`config.mk`:
```
export PLATFORM = ihp-sg13g2
export DESIGN_NAME = fib_stream_scheduler
export DESIGN_NICKNAME = d
export VERILOG_FILES = /design/src/rtl/fib_stream_scheduler.sv
export SDC_FILE = /design/constraint.sdc
export NUM_CORES = 1
export LEC_CHECK = 0
export BUFFER_PORTS_ARGS = -buffer_cell sg13g2_buf_2
export CORE_UTILIZATION = 40
export DETAILED_ROUTE_END_ITERATION = 12
export GPL_TIMING_DRIVEN = 0
export PLACE_DENSITY = 0.68
export SLEW_MARGIN = 15
export SYNTH_ARGS = -nofsm -noshare
export SYNTH_HDL_FRONTEND = slang
export SYNTH_SLANG_ARGS = --single-unit
```
`constraint.sdc`:
```
create_clock -name clk -period 6.95 [get_ports clk]
set_clock_uncertainty 0.2 [all_clocks]
set_input_delay 0.3475 -clock clk [delete_from_list [all_inputs] [get_ports clk]]
set_output_delay 0.3475 -clock clk [all_outputs]
set_load 0.01 [all_outputs]
```
`src/rtl/fib_stream_scheduler.sv`:
```
// fib_stream_scheduler: round-robin shared Fibonacci term engine streaming terms over valid/ready
module fib_stream_scheduler #(
   parameter int NREQ  = 4,
   parameter int WIDTH = 32,
   parameter int CNT_W = 8,
   localparam int ID_W = $clog2(NREQ)
) (
   input  logic                  clk,
   input  logic                  rst,
   input  logic [NREQ-1:0]       req,
   input  logic [NREQ*CNT_W-1:0] req_cnt,
   input  logic [WIDTH-1:0]      max_value,
   output logic [NREQ-1:0]       gnt,
   output logic                  out_valid,
   input  logic                  out_ready,
   output logic [WIDTH-1:0]      out_data,
   output logic [ID_W-1:0]       out_id,
   output logic                  out_last,
   output logic                  out_ovf,
   output logic                  busy
);
   localparam logic [1:0] IDLE = 2'd0, GRANT = 2'd1, RUN = 2'd2;
   logic [1:0] state;
   logic [ID_W-1:0] rr, id, pick;
   logic [CNT_W-1:0] rem;
   logic [WIDTH-1:0] lim, a, b;
   logic bc, run, hs, exceed, rem_one;
   logic [WIDTH:0] sum;
   function automatic logic [ID_W-1:0] wrap(input int v);
      return ID_W'(v % NREQ);
   endfunction
   // Scanning downward lets the first set bit at or after rr win the last write.
   always_comb begin
      pick = '0;
      for (int i = NREQ - 1; i >= 0; i--)
         pick = req[wrap(int'(rr) + i)] ? wrap(int'(rr) + i) : pick;
   end
   assign run       = state == RUN;
   assign sum       = {1'b0, a} + {1'b0, b};
   assign rem_one   = rem == CNT_W'(1);
   assign exceed    = (b > lim) | bc;
   assign hs        = run & out_ready;
   assign out_valid = run;
   assign out_data  = a;
   assign out_id    = id;
   assign out_last  = run & (rem_one | exceed);
   assign out_ovf   = run & exceed & ~rem_one;
   assign busy      = state != IDLE;
   always_ff @(posedge clk) begin
      if (rst) begin
         state <= IDLE;
         gnt   <= '0;
         rr    <= '0;
         id    <= '0;
         rem   <= '0;
         lim   <= '0;
         a     <= '0;
         b     <= '0;
         bc    <= 1'b0;
      end else begin
         gnt <= '0;
         if (state == IDLE && |req) begin
            state <= GRANT;
            gnt   <= NREQ'(1) << pick;
            id    <= pick;
            rr    <= wrap(int'(pick) + 1);
            rem   <= req_cnt[pick*CNT_W +: CNT_W];
            lim   <= max_value;
            a     <= '0;
            b     <= WIDTH'(1);
            bc    <= 1'b0;
         end else if (state == GRANT) begin
            state <= (rem == '0) ? IDLE : RUN;
         end else if (hs) begin
            a     <= b;
            b     <= sum[WIDTH-1:0];
            bc    <= sum[WIDTH];
            rem   <= rem - CNT_W'(1);
            state <= out_last ? IDLE : RUN;
         end
      end
   end
endmodule
```
==> impl_results.md <==
- Worst vdd ir: 1.974 mV
- Congestion Overflow GR: 0
- Critical path type: reg2reg
- Synth area leaders: dfrbpq_1 40%, nand2_1 9.1%, a21oi_1 6.5%
- Pin count of the biggest net entering global routing: 17
- Synth top area share: 40.22%
- Well tap count: 0
- Post-Place Worst Slack: 4044 ps
- HP Start: rst
- Die height: 222.1 um
- Reg area: 5634 um^2
- Nets: 1,427
- Worst-path clk slew: 20 ps
- Max-fanout violation count: 1
- Ys flop type: dfrbpq_1
- Final antenna-violating net count: 0
- Worst EP arrival: 3070 ps
- DRT iter0 DRCs: 429
- Final Util: 52.86%
- Synth area leader: dfrbpq_1
- First-pass GRT wire length: 50,940 um
- Hold Path End: rem[4]
- Die area: 49,340 um^2
- Starting Density: 40.50%
- R2R cell count: 16
- Period utilization: 43.53%
- Rows: 49
- CP startpoint: b[12]
- Metal3 WL: 14,450 um
- Post-synthesis register bit count: 115
- H-tree levels: 5
- DRT Wirelength: 32,760 um
- Final cell count without fillers: 1,367
- Final setup violation count: 0
- Die X: 222.1 um
- Pre-antenna DRT Iters: 4
- Post-CTS Hold Buffers: 32
- Drt wl/cell: 23.96 um
- Setup ws final: 3925 ps
- Boundary pin count: 113
- Total track usage: 8.971%
- Fin crit period: 3025 ps
- CP startpoint kind: flip-flop
- Final Hold Fails: 0
- Flop2flop setup slack: 3920 ps
- Clk root buf: buf_8
- Largest fanout on the critical path: 8
- Vias in the first global route: 7,775
- Final Max Slew Viols: 0
- Synth cell types: 37
- Reg2Reg Launch Point: b[12]
- Skew-Pair Late Insertion Delay: 370 ps
- Avg Inst Size Synth: 13.99 um^2
- GPL Wtd Cong: 0.5821
- CTS tree: built
- Final TNS setup: 0 ps
- Critical path capture point type: flip-flop
- Number of remaining DRC errors: 0
- Hold Slack: 64.06 ps
- Unrepaired setup endpoints after global routing: no
- Dpl hpwl: 25,470 um
- Buffers on Ports: 112
- Commonest non-fill, non-tap cell in the layout: nand2_1
- Min-Delay Path Depth: 4
- Status: complete, but fails checks
- Postcts setup bufs: 0
- Fillers: 2,012
- Hold Crit Class: in2reg
- LEAKAGE: 1117 nW
- Ratio of cells with drive above 1 in the final layout: 13.90%
- Syn Std Cell Area: 14,010 um^2
- TritonCTS buffer count: 49
- Pwr dens: 115.7 nW/um^2
- Most frequent cells in the layout: 175 x nand2_1, 129 x buf_2, 118 x nor2_1
- Vias per cell: 5.598
- Clk buf depth: 3
- Routed wl Metal4: 1037 um
- Area of the core: 34,580 um^2
- Sink Count: 115
- Area growth syn-to-layout: 30.52%
- RR Endpoint: b[31]
- Failing checks: fanout limit
- Uppermost layer routed: Metal5
- # resized after CTS: 0
- CP required: 6990 ps
- Gate Count Post-Synth: 1,001
- Least-Margin Pin Slew: 320.4 ps
- Max_slew headroom: 87.22%
- YS warnings: 1
- Max Cap Viol: 0
- Initial antenna violation count: 0
- Seq/Total Area, Yosys: 40.22%
- Routed vias: 7,652
- Antenna cells: 0
- Multi-input logic area: 7372 um^2
- WL Metal2: 17,260 um
- Placed insts: 1,273
- Fmax achieved: 330.5 MHz
worst max path at each step:
stage             to  slack, ps  depth (start not counted)
6_report       b[31]       3920                         16
5_1_grt        b[31]       3730                         16
4_1_cts        b[31]       3980                         16
3_5_place_dp   b[31]       4040                         16
3_3_place_gp   b[31]       4210                         15
2_1_floorplan  b[30]       4640                         15
critical path: stages (launching register included):
cell,delay (ps)
dfrbpq_1,170
buf_4,90
buf_1,190
xor2_1,160
nand4_1,280
nor3_2,170
nand4_1,160
o21ai_1,120
a21oi_1,90
a221oi_1,230
o21ai_1,200
a221oi_1,140
buf_2,130
nor4_1,70
nor4_2,250
nand4_1,160
nand4_1,70
flip-flops by register name (all words and copies together) (netlist names):
register	cells
rem	8
b	32
state	2
bc	1
lim	32
out_data	32
out_id	2
gnt	4
rr	2
metal layers:
metal | track usage [%] | vias to the layer above
Metal5 | 0 | -
Metal4 | 0.1067 | 2
Metal3 | 14.40 | 172
Metal2 | 22.14 | 3448
Metal1 | - | 4030
cell families (layout without fill, tap and decap cells):
logic type / after synthesis / count (layout) / share of synthesized area, %
XOR/XNOR: 83 / 83 / 8.601
multiplexers: 10 / 10 / 2.435
AND/OR/NAND/NOR: 481 / 481 / 28.65
flip-flops: 115 / 115 / 40.22
other: 1 / 115 / 0.05181
buffers and inverters: 128 / 380 / 7.099
AO/OA/AOI/OAI: 183 / 183 / 12.94
synth_stat cells (3+ instances only):
| master | number |
|---|---|
| nor2_1 | 118 |
| nor2b_1 | 24 |
| a22oi_1 | 8 |
| or3_1 | 4 |
| a221oi_1 | 16 |
| inv_1 | 37 |
| nor4_1 | 20 |
| xnor2_1 | 52 |
| nor3_1 | 37 |
| a21oi_1 | 100 |
| and3_1 | 6 |
| and2_1 | 16 |
| a21o_1 | 11 |
| and4_1 | 5 |
| dfrbpq_1 | 115 |
| buf_8 | 3 |
| xor2_1 | 31 |
| nand2_1 | 175 |
| o21ai_1 | 46 |
| buf_1 | 68 |
| or2_1 | 22 |
| nand2b_1 | 22 |
| nand3b_1 | 3 |
| nand3_1 | 9 |
| mux4_1 | 8 |
| buf_2 | 17 |
| nand4_1 | 14 |
power by group:
group	total, W	internal [W]	switching (W)
Clock	0.000963	0.000687	0.000275
Combinational	0.000195	0.0000874	0.000107
Sequential	0.000958	0.000939	0.0000183
Total	0.00212	0.00171	0.000401
area by class of cell:
cell class	count	area share, %
Clock buffer	49	8.227
Clock inverter	13	0.3871
Multi-Input combinational cell	757	40.32
Inverter	37	1.102
Tie cell	115	4.565
Timing Repair Buffer	190	10.24
Buffer	91	4.337
Sequential cell	115	30.82
stage by stage:
stage | instance area, um^2 | total power [W]
CTS | 18280 | 0.002127
floorplan | 14830 | 0.001074
detailed placement | 16180 | 0.001146
global route | 18280 | 0.002188
finish | 18280 | 0.002116
global placement | 15850 | 0.001130
(Power assumes the default switching activity.)
